`config.mk`:
```
export PLATFORM = asap7
export DESIGN_NAME = px_source_lfsr_mux
export DESIGN_NICKNAME = d
export VERILOG_FILES = /design/src/rtl/px_source_lfsr_mux_pkg.sv /design/src/rtl/px_source_lfsr_mux_lfsr_galois.sv /design/src/rtl/px_source_lfsr_mux.sv
export SDC_FILE = /design/constraint.sdc
export NUM_CORES = 1
export LEC_CHECK = 0
export BUFFER_PORTS_ARGS = -buffer_cell BUFx3_ASAP7_75t_R
export CAP_MARGIN = 20
export CORE_MARGIN = 1.5
export CORE_UTILIZATION = 45
export CORNER = BC
export CTS_CLUSTER_DIAMETER = 8
export CTS_CLUSTER_SIZE = 12
export DETAILED_ROUTE_END_ITERATION = 10
export GPL_TIMING_DRIVEN = 0
export PLACE_DENSITY = 0.67
export SYNTH_ARGS = -nofsm -noshare
export SYNTH_HDL_FRONTEND = slang
export SYNTH_SLANG_ARGS = --single-unit
```
`constraint.sdc`:
```
# times in ps, capacitances in fF
create_clock -name clk_i -period 520 [get_ports clk_i]
set_clock_uncertainty 5 [all_clocks]
set_input_delay 26 -clock clk_i [delete_from_list [all_inputs] [get_ports clk_i]]
set_output_delay 26 -clock clk_i [all_outputs]
set_load 2 [all_outputs]
```
`src/rtl/px_source_lfsr_mux_pkg.sv`:
```
`default_nettype none
// ============================================================================
// Module      : px_source_lfsr_mux_pkg
// Description : Shared types and constants for the pixel source / LFSR mux.
// Revision    : 1.0 - initial release
// ============================================================================
package px_source_lfsr_mux_pkg;

    // Widest pixel the downstream gray/sobel core accepts
    localparam int c_MAX_PIXEL_BITS = 24;

    // x^16 + x^5 + x^3 + x^2 + 1 Galois feedback mask
    localparam logic [15:0] c_DEFAULT_TAPS = 16'h002D;

    // Source FSM state encoding
    typedef logic [1:0] state_t;
    localparam state_t c_ST_CFG  = 2'd0;
    localparam state_t c_ST_IDLE = 2'd1;
    localparam state_t c_ST_RUN  = 2'd2;
    localparam state_t c_ST_DONE = 2'd3;

endpackage
`default_nettype wire

```
`src/rtl/px_source_lfsr_mux_lfsr_galois.sv`:
```
`default_nettype none
// ============================================================================
// Module      : lfsr_galois
// Description : Galois LFSR with parallel load and step enable. Load wins
//               over step when both are asserted.
// Revision    : 1.0 - initial release
// ============================================================================
module lfsr_galois #(
    parameter int                   LFSR_BITS = 16,
    parameter logic [LFSR_BITS-1:0] TAPS      = 16'h002D
) (
    input  logic                 clk,
    input  logic                 rst,
    input  logic                 i_load,
    input  logic [LFSR_BITS-1:0] i_load_value,
    input  logic                 i_step,
    output logic [LFSR_BITS-1:0] o_state
);

    logic [LFSR_BITS-1:0] r_state;
    logic [LFSR_BITS-1:0] w_next;

    // Shift left; fold the feedback mask in when the MSB falls out
    always_comb begin
        w_next = {r_state[LFSR_BITS-2:0], 1'b0};
        if (r_state[LFSR_BITS-1]) begin
            w_next = w_next ^ TAPS;
        end
    end

    // State register: load a new value or advance one step
    always_ff @(posedge clk) begin
        if (rst) begin
            r_state <= '0;
        end else if (i_load) begin
            r_state <= i_load_value;
        end else if (i_step) begin
            r_state <= w_next;
        end
    end

    assign o_state = r_state;

endmodule
`default_nettype wire

```
`src/rtl/px_source_lfsr_mux.sv`:
```
`default_nettype none
// ============================================================================
// Module      : px_source_lfsr_mux
// Description : Pixel source in front of the gray/sobel core. Muxes the SPI
//               pixel stream with a paced Galois LFSR pattern generator whose
//               seed and stop code are loaded byte-serially.
// Revision    : 1.0 - initial release
// ============================================================================
module px_source_lfsr_mux
    import px_source_lfsr_mux_pkg::*;
#(
    parameter int                   PX_BITS     = c_MAX_PIXEL_BITS,
    parameter int                   LFSR_BITS   = 16,
    parameter logic [LFSR_BITS-1:0] TAPS        = c_DEFAULT_TAPS,
    parameter int                   PX_INTERVAL = 4
) (
    input  logic               clk_i,
    input  logic               reset_i,
    input  logic [7:0]         cfg_byte_i,
    input  logic               cfg_valid_i,
    input  logic               select_input_i,
    input  logic               start_i,
    input  logic [PX_BITS-1:0] ext_px_i,
    input  logic               ext_px_rdy_i,
    output logic [PX_BITS-1:0] px_o,
    output logic               px_rdy_o,
    output logic               cfg_loaded_o,
    output logic               busy_o,
    output logic               done_o
);

    localparam int c_CFG_BYTES = 2 * LFSR_BITS / 8;
    localparam int c_CNT_W     = $clog2(c_CFG_BYTES + 1);
    localparam int c_PACE_W    = (PX_INTERVAL > 1) ? $clog2(PX_INTERVAL) : 1;
    localparam logic [c_CNT_W-1:0]  c_LAST_BYTE = c_CNT_W'(c_CFG_BYTES - 1);
    localparam logic [c_PACE_W-1:0] c_PACE_LAST = c_PACE_W'(PX_INTERVAL - 1);
    localparam int c_SR_BITS   = 2 * LFSR_BITS;

    state_t                r_state;
    logic [c_SR_BITS-1:0]  r_cfg_sr;
    logic [c_CNT_W-1:0]    r_byte_cnt;
    logic [c_PACE_W-1:0]   r_pace;
    logic [PX_BITS-1:0]    r_px;
    logic                  r_px_rdy;
    logic                  r_cfg_loaded;
    logic                  r_busy;
    logic                  r_done;

    logic [LFSR_BITS-1:0]  w_seed;
    logic [LFSR_BITS-1:0]  w_stop;
    logic [LFSR_BITS-1:0]  w_lfsr;
    logic [LFSR_BITS-1:0]  w_load_value;
    logic [PX_BITS-1:0]    w_lfsr_px;
    logic [c_SR_BITS-1:0]  w_cfg_shifted;
    logic                  w_start_run;
    logic                  w_emit;
    logic                  w_hit_stop;

    // Seed occupies the upper half of the config shift register, stop code
    // the lower half, because bytes arrive seed-first, MSB byte first.
    assign w_seed        = r_cfg_sr[c_SR_BITS-1:LFSR_BITS];
    assign w_stop        = r_cfg_sr[LFSR_BITS-1:0];
    assign w_cfg_shifted = {r_cfg_sr[c_SR_BITS-9:0], cfg_byte_i};

    // Pixel bit i mirrors LFSR bit (i mod LFSR_BITS)
    for (genvar i = 0; i < PX_BITS; i++) begin : g_px_map
        assign w_lfsr_px[i] = w_lfsr[i % LFSR_BITS];
    end

    // Run entry, pixel emission and stop-code detection
    always_comb begin
        w_start_run  = (r_state == c_ST_IDLE) && !cfg_valid_i && start_i && select_input_i;
        w_emit       = (r_state == c_ST_RUN) && start_i && select_input_i && (r_pace == c_PACE_LAST);
        w_hit_stop   = (w_stop != '0) && (w_lfsr == w_stop);
        w_load_value = (w_seed == '0) ? LFSR_BITS'(1) : w_seed;
    end

    lfsr_galois #(
        .LFSR_BITS (LFSR_BITS),
        .TAPS      (TAPS)
    ) u_lfsr (
        .clk          (clk_i),
        .rst          (reset_i),
        .i_load       (w_start_run),
        .i_load_value (w_load_value),
        .i_step       (w_emit),
        .o_state      (w_lfsr)
    );

    // Control FSM: config loading, run pacing, stop detection
    always_ff @(posedge clk_i) begin
        if (reset_i) begin
            r_state      <= c_ST_CFG;
            r_cfg_sr     <= '0;
            r_byte_cnt   <= '0;
            r_pace       <= '0;
            r_cfg_loaded <= 1'b0;
            r_busy       <= 1'b0;
            r_done       <= 1'b0;
        end else begin
            case (r_state)
                c_ST_CFG: begin
                    if (cfg_valid_i) begin
                        r_cfg_sr <= w_cfg_shifted;
                        if (r_byte_cnt == c_LAST_BYTE) begin
                            r_byte_cnt   <= '0;
                            r_cfg_loaded <= 1'b1;
                            r_state      <= c_ST_IDLE;
                        end else begin
                            r_byte_cnt <= r_byte_cnt + 1'b1;
                        end
                    end
                end
                c_ST_IDLE: begin
                    // A new config byte always beats a start request
                    if (cfg_valid_i) begin
                        r_cfg_sr     <= w_cfg_shifted;
                        r_byte_cnt   <= c_CNT_W'(1);
                        r_cfg_loaded <= 1'b0;
                        r_state      <= c_ST_CFG;
                    end else if (w_start_run) begin
                        r_pace  <= '0;
                        r_busy  <= 1'b1;
                        r_state <= c_ST_RUN;
                    end
                end
                c_ST_RUN: begin
                    if (!start_i) begin
                        r_busy  <= 1'b0;
                        r_state <= c_ST_IDLE;
                    end else if (select_input_i) begin
                        if (w_emit) begin
                            r_pace <= '0;
                            if (w_hit_stop) begin
                                r_busy  <= 1'b0;
                                r_done  <= 1'b1;
                                r_state <= c_ST_DONE;
                            end
                        end else begin
                            r_pace <= r_pace + 1'b1;
                        end
                    end
                end
                c_ST_DONE: begin
                    if (!start_i) begin
                        r_done  <= 1'b0;
                        r_state <= c_ST_IDLE;
                    end
                end
                default: begin
                    r_state <= c_ST_CFG;
                end
            endcase
        end
    end

    // Output mux: external stream when deselected, paced LFSR pixels otherwise
    always_ff @(posedge clk_i) begin
        if (reset_i) begin
            r_px     <= '0;
            r_px_rdy <= 1'b0;
        end else if (!select_input_i) begin
            r_px     <= ext_px_i;
            r_px_rdy <= ext_px_rdy_i;
        end else if (w_emit) begin
            r_px     <= w_lfsr_px;
            r_px_rdy <= 1'b1;
        end else begin
            r_px_rdy <= 1'b0;
        end
    end

    assign px_o         = r_px;
    assign px_rdy_o     = r_px_rdy;
    assign cfg_loaded_o = r_cfg_loaded;
    assign busy_o       = r_busy;
    assign done_o       = r_done;

endmodule
`default_nettype wire

```
# == Word level (Yosys, flattened, before mapping) ==
# Index checks and enable logic that the tools add are counted.
# totals
input_bits,38
output_inout_bits,28
register_bits,83
# classes
reduce_logical,23
n_bitwise,1
mux,45
eq_ne,21
add_sub_neg,2
# op_table
operator,count
$mux W16,3
$mux W24,2
$mux W2,14
$eq A16 B16 Y1,1
$logic_not A16 Y1,1
$mux W1,16
$ne A2 B2 Y1 const B,8
$reduce_bool A16 Y1,1
$reduce_and A6 Y1,2
$mux W3,3
$pmux W2 S4,1
$reduce_bool A2 Y1,4
$logic_and A1 B1 Y1,7
$reduce_and A7 Y1,1
$eq A2 B2 Y1 const B,3
$mux W6,1
$ne A2 B1 Y1 const B,3
$ne A3 B2 Y1 const B,2
$ne A3 B3 Y1 const B,2
$pmux W1 S2,3
$pmux W3 S2,1
$reduce_and A5 Y1,1
$not A4 Y4,1
$pmux W2 S2,1
other kinds (10),10

# == Longest topological paths before layout ==
# Gate-level depths: netlist (run 1).
# logic_depth
ltp_word,8
ltp_mapped,8
ltp_nobuf,5

# == Modules after synthesis ==
# Synthesis (run 1) repeated with hierarchy kept, for this count alone.
# unflattened
hier_cells,505
hier_area_um2,63.656
# modules_own_cells
module,instances,cells_per_inst,seq_area_each_um2,area_per_inst_um2
px_source_lfsr_mux,1,393,19.537,50.491
lfsr_galois,1,112,4.666,13.166

# == Worst setup path before layout (run 1) ==
# Ideal clock, no wire load.
# synth_timing
path_type,register to register
startpoint,"reg u_lfsr.r_state[4], in the netlist u_lfsr.o_state[4]"
endpoint,"reg r_busy, in the netlist busy_o"
setup_slack_ps,325.6
period_less_slack_ps,194.4
stages_incl_launch_ff,6
required_time_ps,504.9
setup_time_ps,10.1
arrival_ps,179.3
path_cell_list,DFFHQNx1 -> XOR2x2 -> OR4x1 -> OR5x1 -> OR5x1 -> OA211x2
# synth_between
elab_chain_cells,4
# synth_lines
element,line_no,text
from (decl),px_source_lfsr_mux_lfsr_galois.sv:20,logic [LFSR_BITS-1:0] r_state;
from (signal assigned),px_source_lfsr_mux_lfsr_galois.sv:36,r_state <= i_load_value;
from (signal assigned),px_source_lfsr_mux_lfsr_galois.sv:38,r_state <= w_next;
$eq A16 B16 Y1,px_source_lfsr_mux.sv:74,w_hit_stop = (w_stop != '0) && (w_lfsr == w_stop);
$logic_and A1 B1 Y1,px_source_lfsr_mux.sv:74,
$ne A3 B3 Y1 (no line),--,
$reduce_and A6 Y1 (no line),--,
to (signal assigned),px_source_lfsr_mux.sv:98,r_busy <= 1'b0;
to (signal assigned),px_source_lfsr_mux.sv:123,r_busy <= 1'b1;
to (signal assigned),px_source_lfsr_mux.sv:129,r_busy <= 1'b0;
to (decl),px_source_lfsr_mux.sv:46,logic r_busy;
# No other way between the ends.
# A chain may end at the register's enable or synchronous reset.

# == Final worst setup path (run 1) ==
# layout_timing
startpoint,"reg u_lfsr.r_state[1], in the netlist u_lfsr.o_state[1]"
endpoint,"reg r_busy, in the netlist busy_o"
# The elaborated chain is that of the path after synthesis.

==> results of run 1 <==
-- what timing repair did --
item / 4_1_cts / 5_1_grt
hold buffers: 13 / 9
resized for setup: 0 / 0
endpoints found under the hold margin: 15 / 9
-- cells by family after synthesis --
group | share of synthesized area, %
simple gates | 21.2
compound gates | 23.7
buf+inv | 8.69
flops | 41.2
xor+xnor | 5.19
-- layout make-up --
class                      instances  share of cell area (%)
clock buffer                      15                    2.80
sequential                        83                    34.4
buffer                            30                    3.50
tap                               82                    3.40
multi-input combinational        272                    41.8
clock inverter                     1                   0.145
inverter                          60                    3.75
timing repair buffer              86                    10.2
-- worst register-to-register path: stages, from the launching register on --
cell and delay, ps:
DFFHQNx1 58, XOR2x2 30, OR4x1 22, OR5x1 34, OR5x1 34, OA211x2 27
-- report_power, final --
part           switching (mW)  internal, mW
Combinational          0.0379        0.0511
Sequential             0.0126         0.253
Clock                  0.0829        0.0953
-- worst paths after layout --
kind                            cells past startpoint  endpoint               from  slack, ps
worst max-delay path                                5    busy_o  u_lfsr.o_state[1]        310
worst min-delay path                                4    done_o            start_i          3
worst max register to register                      5    busy_o  u_lfsr.o_state[1]        310
worst min register to register                      1    done_o             done_o         35
-- through the flow --
stage          util [%]  power, mW
6_report           55.8      0.533
4_1_cts            55.3      0.534
3_3_place_gp       52.9      0.359
2_1_floorplan         -      0.336
3_5_place_dp       52.9      0.360
5_1_grt            55.8      0.547
-- state kept, by name, indices dropped and copies added, names as in the netlist --
name / flops
px_rdy_o: 1
busy_o: 1
r_byte_cnt: 3
cfg_loaded_o: 1
r_cfg_sr: 32
u_lfsr.o_state: 16
r_pace: 2
px_o: 24
done_o: 1
r_state: 2
-- layer usage --
layer / share of wire (%) / wire (µm) / GRT usage, % / vias up
M7: 0 / 0 / 0 / -
M6: 0 / 0 / 0 / 0
M5: 4.5 / 57 / 3.08 / 0
M4: 7.3 / 93 / 1.99 / 59
M3: 46 / 588 / 14.6 / 242
M2: 42 / 529 / 17.1 / 2245
M1: - / - / - / 1700
-- cells in the final DEF (no fill, tap or decap), drive strengths merged, types with 2 or more instances in the layout --
cell type,instances
BUF,131
OAI21,2
OR4,4
OA222,16
XOR2,16
OA21,51
AOI211,2
OR2,2
AOI21,3
AND4,8
AND5,2
INV,61
NOR2,42
AND3,4
XNOR2,3
DFFHQN,83
OR5,5
AO21,2
NAND2,64
OA211,37
AND2,4
OR3,2
==> impl_metrics.ini, run 1 <==
[power_and_ir_drop]
total_leakage_power_nw = 44.8
ir_drop_uv = 2120
cell_area_power_density_nw_per_um2 = 7570

[floorplan]
die_h_um = 14.4
dieArea_um2 = 208
floorplan.rows = 41
io_pins = 66
initial_utilization_pct = 46.6
fp.coreArea_um2 = 126
die-width_um = 14.4

[worst_setup_path]
path_max_fanout = 5
cp_slowest_stage_delay_ps = 58
worstPathArrival_ps = 252
path_cells = XOR2x2 > OR4x1 > OR5x1 > OR5x1 > OA211x2
crit_path_frequent_cell = OR5x1
crit_path_end_kind = register
crit_type = register to register
worst_setup_path_start_kind = register
worst_path_max_delay_cell = DFFHQNx1
cp_data_required_time_ps = 562
cell_type_group_with_the_largest_total_delay_on_the_critical_path = simple AND/OR/NAND/NOR gates
buffers_plus_inverters_on_the_worst_setup_path = 0

[cells_and_area]
layout.filler_cells = 696
final_cell_count_no_fill = 629
register_area_um2 = 24.2
multi_input_comb_area_um2 = 29.4
final_layout_size_suffix_gt1_share_pct = 48.4
diodes_inserted = 0
design.final.nets = 580
areaGrowthSynthToFinish_pct = 19.9
finish.instance_area_um2 = 70.4

[logic_synthesis]
ys_types = 30
synth.top_cells.by_area = DFFHQNx1, NAND2x1, OA21x2
synthTopCellsByCount = DFFHQNx1, NAND2x1, INVx1
yosys_register_bits = 83
postSynthCellCount = 445
synth_fp_nets = 483
synth_largest_area_cell = DFFHQNx1
seq_area_frac_synth_pct = 41.2
synth_largest_type_area_fraction_pct = 41.2
async_flop_share_pct = 0
synthFlopType = DFFHQNx1
cell_with_the_most_instances_after_synthesis = DFFHQNx1
ys.warnings.count = 1
synth.avg_cell_area_um2 = 0.132
syn-cell-area_um2 = 58.7

[sta]
grt_setup_unrepaired = false
timing.setup.tns_ps = 0
setup_viol = 0
worst_pin_slew_ps = 50.9
max_freq_mhz = 4760
period_minus_slack_ps = 210
report.final.hold_viol_count = 0
slew_headroom_pct = 84.1
min_period_over_period_pct = 40.4
maxSlewViolCount = 0
min_setup_slack_post_route_ps = 310
whs_ps = 3.05

[placement]
dpl_worst_slack_ps = 306
total_half_perimeter_wirelength_after_legalization_and_detailed_placement_um = 963
post_dp_cell_area_um2 = 66.7
io_buffer_count = 64
gpl.final_weighted_congestion = 0.554
placed_cells = 591

[route]
drt_first_pass_iters = 4
drtAntennaViolNets = 0
first_iteration_detailed_routing_drc_count = 113
finalWirelength_um = 1270
avg_wl_per_cell_um = 2.02
vias_per_cell = 6.75
post-route-drc-count = 0
route.vias.total = 4246

[clock_network]
clock_sink_count = 83
cts-buffers-inserted = 9
clockRootBuffer = BUFx4
clk_latency_ps = 48
max-clock-path-buffers = 2
tritoncts = done
post-cts-setup-buffers = 0
h_tree_depth = 3
clk_transition_reported_paths_ps = 19

[grt]
grt_usage_pct = 7.50
grt_pass1_vias = 3974
grt_first_pass_wirelength_um = 2010
pin_count_of_the_biggest_net_entering_global_routing = 14
grt-ovfl-total = 0

[run_status]
run_status = completed

[job]
max-cap-violations = 0

[hold_path]
hold_path.class = input pin to register
Note: power is estimated with default switching activity, not from simulation.
==> run 2: changes to the inputs <==
--- a/config.mk
+++ b/config.mk
@@ -5,6 +5,7 @@
 export SDC_FILE = /design/constraint.sdc
 export NUM_CORES = 1
 export LEC_CHECK = 0
+export ABC_AREA = 1
 export BUFFER_PORTS_ARGS = -buffer_cell BUFx3_ASAP7_75t_R
 export CAP_MARGIN = 20
 export CORE_MARGIN = 1.5
@@ -14,7 +15,7 @@
 export CTS_CLUSTER_SIZE = 12
 export DETAILED_ROUTE_END_ITERATION = 10
 export GPL_TIMING_DRIVEN = 0
-export PLACE_DENSITY = 0.67
+export PLACE_DENSITY = 0.69
 export SYNTH_ARGS = -nofsm -noshare
 export SYNTH_HDL_FRONTEND = slang
 export SYNTH_SLANG_ARGS = --single-unit
==> constraint.sdc (replaced) <==
# times in ps, capacitances in fF
create_clock -name clk_i -period 180 [get_ports clk_i]
set_clock_uncertainty 5 [all_clocks]
set_input_delay 9 -clock clk_i [delete_from_list [all_inputs] [get_ports clk_i]]
set_output_delay 9 -clock clk_i [all_outputs]
set_load 2 [all_outputs]
==> impl_metrics.ini, run 2 <==
[run_status]
violations_in_the_final_reports = negative hold slack, negative setup slack
run_status = finished with violations

[route]
drtAntennaViolNets = 0
finalWirelength_um = 1360
wl_m2_um = 567
route.vias.total = 4657
post-route-drc-count = 0
first_iteration_detailed_routing_drc_count = 71
vias_per_cell = 6.31
m4_wirelength_um = 91
dr_wl_m3_um = 649
avg_wl_per_cell_um = 1.84
drt_first_pass_iters = 4

[job]
max-cap-violations = 0

[logic_synthesis]
synth.top_cells.by_area = DFFHQNx1, AO21x1, AOI21x1
yosys_register_bits = 83
synthFlopType = DFFHQNx1
synth_largest_type_area_fraction_pct = 39.8
synthTopCellsByCount = DFFHQNx1, INVx1, AO21x1
ys.warnings.count = 1
synth.avg_cell_area_um2 = 0.129
synth_largest_area_cell = DFFHQNx1
seq_area_frac_synth_pct = 39.8
async_flop_share_pct = 0
postSynthCellCount = 473
cell_with_the_most_instances_after_synthesis = DFFHQNx1
synth_fp_nets = 511
ys_types = 34
syn-cell-area_um2 = 60.9

[power_and_ir_drop]
ir_drop_uv = 6290
power_frac_comb_pct = 29.3
net-switching-power_mw = 0.608
power.sequential.fraction_pct = 48.8
switching_share_pct = 31.7
total_leakage_power_nw = 54.1
clkPwrFrac_pct = 21.9
power.internal_mw = 1.31
cell_area_power_density_nw_per_um2 = 24000

[sta]
grt_setup_unrepaired = true
max_freq_mhz = 5250
whs_ps = -22.2
worst_pin_slew_ps = 54.6
min_period_over_period_pct = 106
setup_viol = 57
maxSlewViolCount = 0
timing.setup.tns_ps = -211
period_minus_slack_ps = 190
report.final.hold_viol_count = 9
min_setup_slack_post_route_ps = -10.3
slew_headroom_pct = 83.0

[cells_and_area]
register_area_um2 = 24.3
largest_register = r_cfg_sr
final_layout_size_suffix_gt1_share_pct = 50.5
multi_input_comb_area_um2 = 31.8
areaGrowthSynthToFinish_pct = 31.5
final_cell_count_no_fill = 738
finalCoreUtilization_pct = 60.8
layout.filler_cells = 710
mostFrequentLayoutCells = BUFx3, BUFx2, DFFHQNx1
final_common_cell = BUFx3
diodes_inserted = 0
max_ffs_per_register = 32
design.final.nets = 687

[worst_setup_path]
worstPathArrival_ps = 226
crit_path_end_kind = register
setup.worst_path.start = r_state[0]
worst_setup_path_start_kind = register
path_max_fanout = 5
crit_type = register to register
cp_data_required_time_ps = 216
worstReg2RegStart = r_state[0]

[grt]
grt_first_pass_wirelength_um = 2150
grt_pass1_vias = 4523
pin_count_of_the_biggest_net_entering_global_routing = 13
grt-ovfl-total = 0
grt_usage_pct = 7.93

[clock_network]
clockRootBuffer = BUFx4
clk_latency_ps = 49
clk_transition_reported_paths_ps = 19
tritoncts = done
h_tree_depth = 3
ctsHoldBuffers = 66
cts-buffers-inserted = 9
clock_sink_count = 83
max-clock-path-buffers = 2

[floorplan]
floorplan.rows = 42
die_h_um = 14.6
io_pins = 66
dieArea_um2 = 214
fp.coreArea_um2 = 132
die-width_um = 14.6
initial_utilization_pct = 46.2

[placement]
dpl_worst_slack_ps = -29.7
io_buffer_count = 64
total_half_perimeter_wirelength_after_legalization_and_detailed_placement_um = 977
placed_cells = 621
gpl.final_weighted_congestion = 0.554

[hold_path]
hold_path.class = input pin to register
worst_hold_startpoint = select_input_i
-- run 2: cell types whose count changed after synthesis, sizes merged, moves of 14 or more --
cell and change:
AO21 +52, XNOR2 +14, OA21 -23, XOR2 -14, INV +15, AOI21 +37, NAND2 -21, AND2 +28
OA222 -16, NOR2 -24, OA211 -29
-- run 2: worst max-delay path, cell delays in order, from the launching register on --
cell and delay [ps]:
DFFHQNx2 51, INVx3 11, NOR2x2 10, NAND2x2 11, NOR2x2 12, BUFx6f 18
NOR2x2 14, BUFx6f 16, AO22x2 15, OA21x2 15
-- run 2: kinds of logic (layout without fill, tap and decap cells) --
logic type	Yosys count	count (layout)	synth area share (%)
and+or+nand+nor	110	110	17.3
buffers and inverters	100	281	9.54
AOI/OAI and AO/OA	161	161	28.4
DFF	83	83	39.8
xor gates and xnor gates	19	19	5.01
-- run 2: path summary, 6_finish.rpt --
kind | end | slack (ps) | depth (start not counted)
worst max-delay path | u_lfsr.o_state[11] | -10 | 9
worst min-delay path | px_o[15] | -22 | 3
worst max register to register | u_lfsr.o_state[11] | -10 | 9
worst min register to register | r_cfg_sr[25] | 31 | 1
-- run 2: cell type report --
cell class	instances	area share, %
flip-flops and latches	83	30.4
clock inverters	1	0.0911
plain buffers	25	3.19
inverters	75	4.35
multi-input cells	290	39.8
clock buffers	15	1.86
repair buffers	165	17.3
well taps	84	3.06
-- run 2: repair_timing --
item / in CTS / in global routing
resized for setup: 32 / 6
hold endpoints to repair: 45 / 9
pin swaps: 10 / 8
gates cloned: 2 / 0
setup buffers: 19 / 14
endpoints found under the setup margin: 67 / 65
-- run 2: metal layers --
layer | share of wire (%) | vias to the layer above | global-route usage [%]
M7 | 0 | - | 0
M6 | 0 | 0 | 0
M5 | 4.0 | 0 | 2.71
M4 | 6.7 | 54 | 2.30
M3 | 48 | 207 | 16.1
M2 | 42 | 2513 | 17.5
M1 | - | 1883 | -
-- run 2: power groups by stage --
stage	sequential (mW)	combinational (mW)	clock [mW]
final	0.937	0.563	0.421
after detailed placement	0.963	0.475	0
after CTS	0.938	0.532	0.421
after global placement	0.962	0.471	0
after floorplan	0.941	0.397	0
after global routing	0.941	0.587	0.443
-- run 2: stage by stage --
stage / instance area, µm² / total power, mW
after global placement: 69.2 / 1.43
after CTS: 78.6 / 1.89
after global routing: 80.0 / 1.97
final: 80.0 / 1.92
after detailed placement: 69.2 / 1.44
after floorplan: 61.1 / 1.34
==> run 3: changes to the inputs <==
--- a/config.mk
+++ b/config.mk
@@ -8,7 +8,6 @@
 export ABC_AREA = 1
 export BUFFER_PORTS_ARGS = -buffer_cell BUFx3_ASAP7_75t_R
 export CAP_MARGIN = 20
-export CORE_MARGIN = 1.5
 export CORE_UTILIZATION = 45
 export CORNER = BC
 export CTS_CLUSTER_DIAMETER = 8
==> impl_metrics.ini, run 3 (synthesized netlist as in run 2, its figures left out) <==
[run_status]
run_status = finished with violations
violations_in_the_final_reports = negative setup slack

[sta]
period_minus_slack_ps = 192
maxSlewViolCount = 0
min_period_over_period_pct = 107
max_freq_mhz = 5200
grt_setup_unrepaired = true
slew_headroom_pct = 83.3
report.final.hold_viol_count = 0
timing.setup.tns_ps = -351
min_setup_slack_post_route_ps = -12.3
worst_pin_slew_ps = 53.4
setup_viol = 59

[worst_setup_path]
path_max_fanout = 5
cp_data_required_time_ps = 215
path_cells = INVx3 > NOR2x2 > NAND2x2 > NOR2x2 > BUFx6f > NOR2x2 > BUFx6f > AO22x2 > OA21x2
worst_path_max_delay_cell = DFFHQNx2
crit_type = register to register
crit_path_frequent_cell = NOR2x2
crit_path_end_kind = register
worstPathArrival_ps = 227
worst_setup_path_start_kind = register
cp_slowest_stage_delay_ps = 52

[grt]
grt_usage_pct = 9.06
grt-ovfl-total = 0
pin_count_of_the_biggest_net_entering_global_routing = 15
grt_first_pass_wirelength_um = 2110
grt_pass1_vias = 4434

[route]
vias_per_cell = 6.21
avg_wl_per_cell_um = 1.81
dr_wl_m3_um = 661
drt_first_pass_iters = 4
post-route-drc-count = 0
drtAntennaViolNets = 0
m4_wirelength_um = 102
maxUsedRoutingLayer = M5
wl_m2_um = 531
finalWirelength_um = 1340
route.vias.total = 4597
first_iteration_detailed_routing_drc_count = 77

[cells_and_area]
largest_register = r_cfg_sr
finish.instance_area_um2 = 81.7
mostFrequentLayoutCells = BUFx3, BUFx2, DFFHQNx1
layout.filler_cells = 683
final_common_cell = BUFx3
final_layout_size_suffix_gt1_share_pct = 50.2
diodes_inserted = 0
design.final.nets = 689
final_cell_count_no_fill = 740
areaGrowthSynthToFinish_pct = 34.2
max_ffs_per_register = 32
multi_input_comb_area_um2 = 31.5
register_area_um2 = 24.3

[clock_network]
clock_sink_count = 83
clockRootBuffer = BUFx4
h_tree_depth = 3
tritoncts = done
clk_latency_ps = 48
max-clock-path-buffers = 2
clk_transition_reported_paths_ps = 21
cts-buffers-inserted = 9

[floorplan]
io_pins = 66
die_h_um = 13.6
fp.coreArea_um2 = 131
floorplan.rows = 42
dieArea_um2 = 186
die-width_um = 13.6
initial_utilization_pct = 46.4

[placement]
gpl.final_weighted_congestion = 0.545
post_dp_cell_area_um2 = 69.2
dpl_worst_slack_ps = -29.3
io_buffer_count = 64
placed_cells = 621
total_half_perimeter_wirelength_after_legalization_and_detailed_placement_um = 947

[power_and_ir_drop]
fin_total_pwr_mw = 2.28
total_leakage_power_nw = 55.4
ir_drop_uv = 7560
cell_area_power_density_nw_per_um2 = 27900

[hold_path]
hold_path.class = input pin to register

[job]
max-cap-violations = 0
[run 3: layout make-up]
class,count,area share [%]
timing repair buffer,167,17.1
inverter,75,4.25
sequential,83,29.8
multi-input combinational,290,38.6
buffer,25,3.14
clock buffer,16,4.09
tap,84,3.00
[run 3: path summary, 6_finish.rpt]
| path | from | to | cells past startpoint | slack [ps] |
|---|---|---|---|---|
| setup / recovery | r_state[0] | u_lfsr.o_state[12] | 9 | -12 |
| hold / removal | ext_px_i[0] | px_o[0] | 6 | 1 |
| setup reg to reg | r_state[0] | u_lfsr.o_state[12] | 9 | -12 |
| hold reg to reg | r_cfg_sr[27] | r_cfg_sr[27] | 1 | 31 |
[run 3: where the power goes]
part | total (mW) | switching (mW) | internal [mW]
sequential | 0.935 | 0.105 | 0.830
combinational | 0.567 | 0.266 | 0.301
clock | 0.776 | 0.263 | 0.514
[run 3: worst max-delay path: cells and delay by family, from the launching register on]
| kind | cells | cell delay [ps] |
|---|---|---|
| DFF | 1 | 52 |
| and+or+nand+nor | 4 | 48 |
| buffers and inverters | 3 | 45 |
| AOI/OAI and AO/OA | 2 | 30 |
[run 3: layer usage]
metal,global-route usage (%),up-vias
M7,0,-
M6,0,0
M5,2.70,0
M4,2.14,42
M3,18.7,193
M2,20.5,2475
M1,-,1887
[run 3: metrics by stage]
step                      hold WS, ps  utilization (%)
after floorplan                  6.73                -
after global placement           19.1             52.8
after detailed placement         19.6             52.8
after CTS                       0.132             61.3
after global routing           -0.577             62.3
final                            1.14             62.3
[run 3: what timing repair did]
action | in CTS | in global routing
pin swaps | 6 | 2
gates resized for setup | 24 | 11
gates cloned | 2 | 0
hold endpoints to repair | 46 | 0
setup buffers | 18 | 11
endpoints found under the setup margin | 67 | 73
hold buffers | 72 | 0
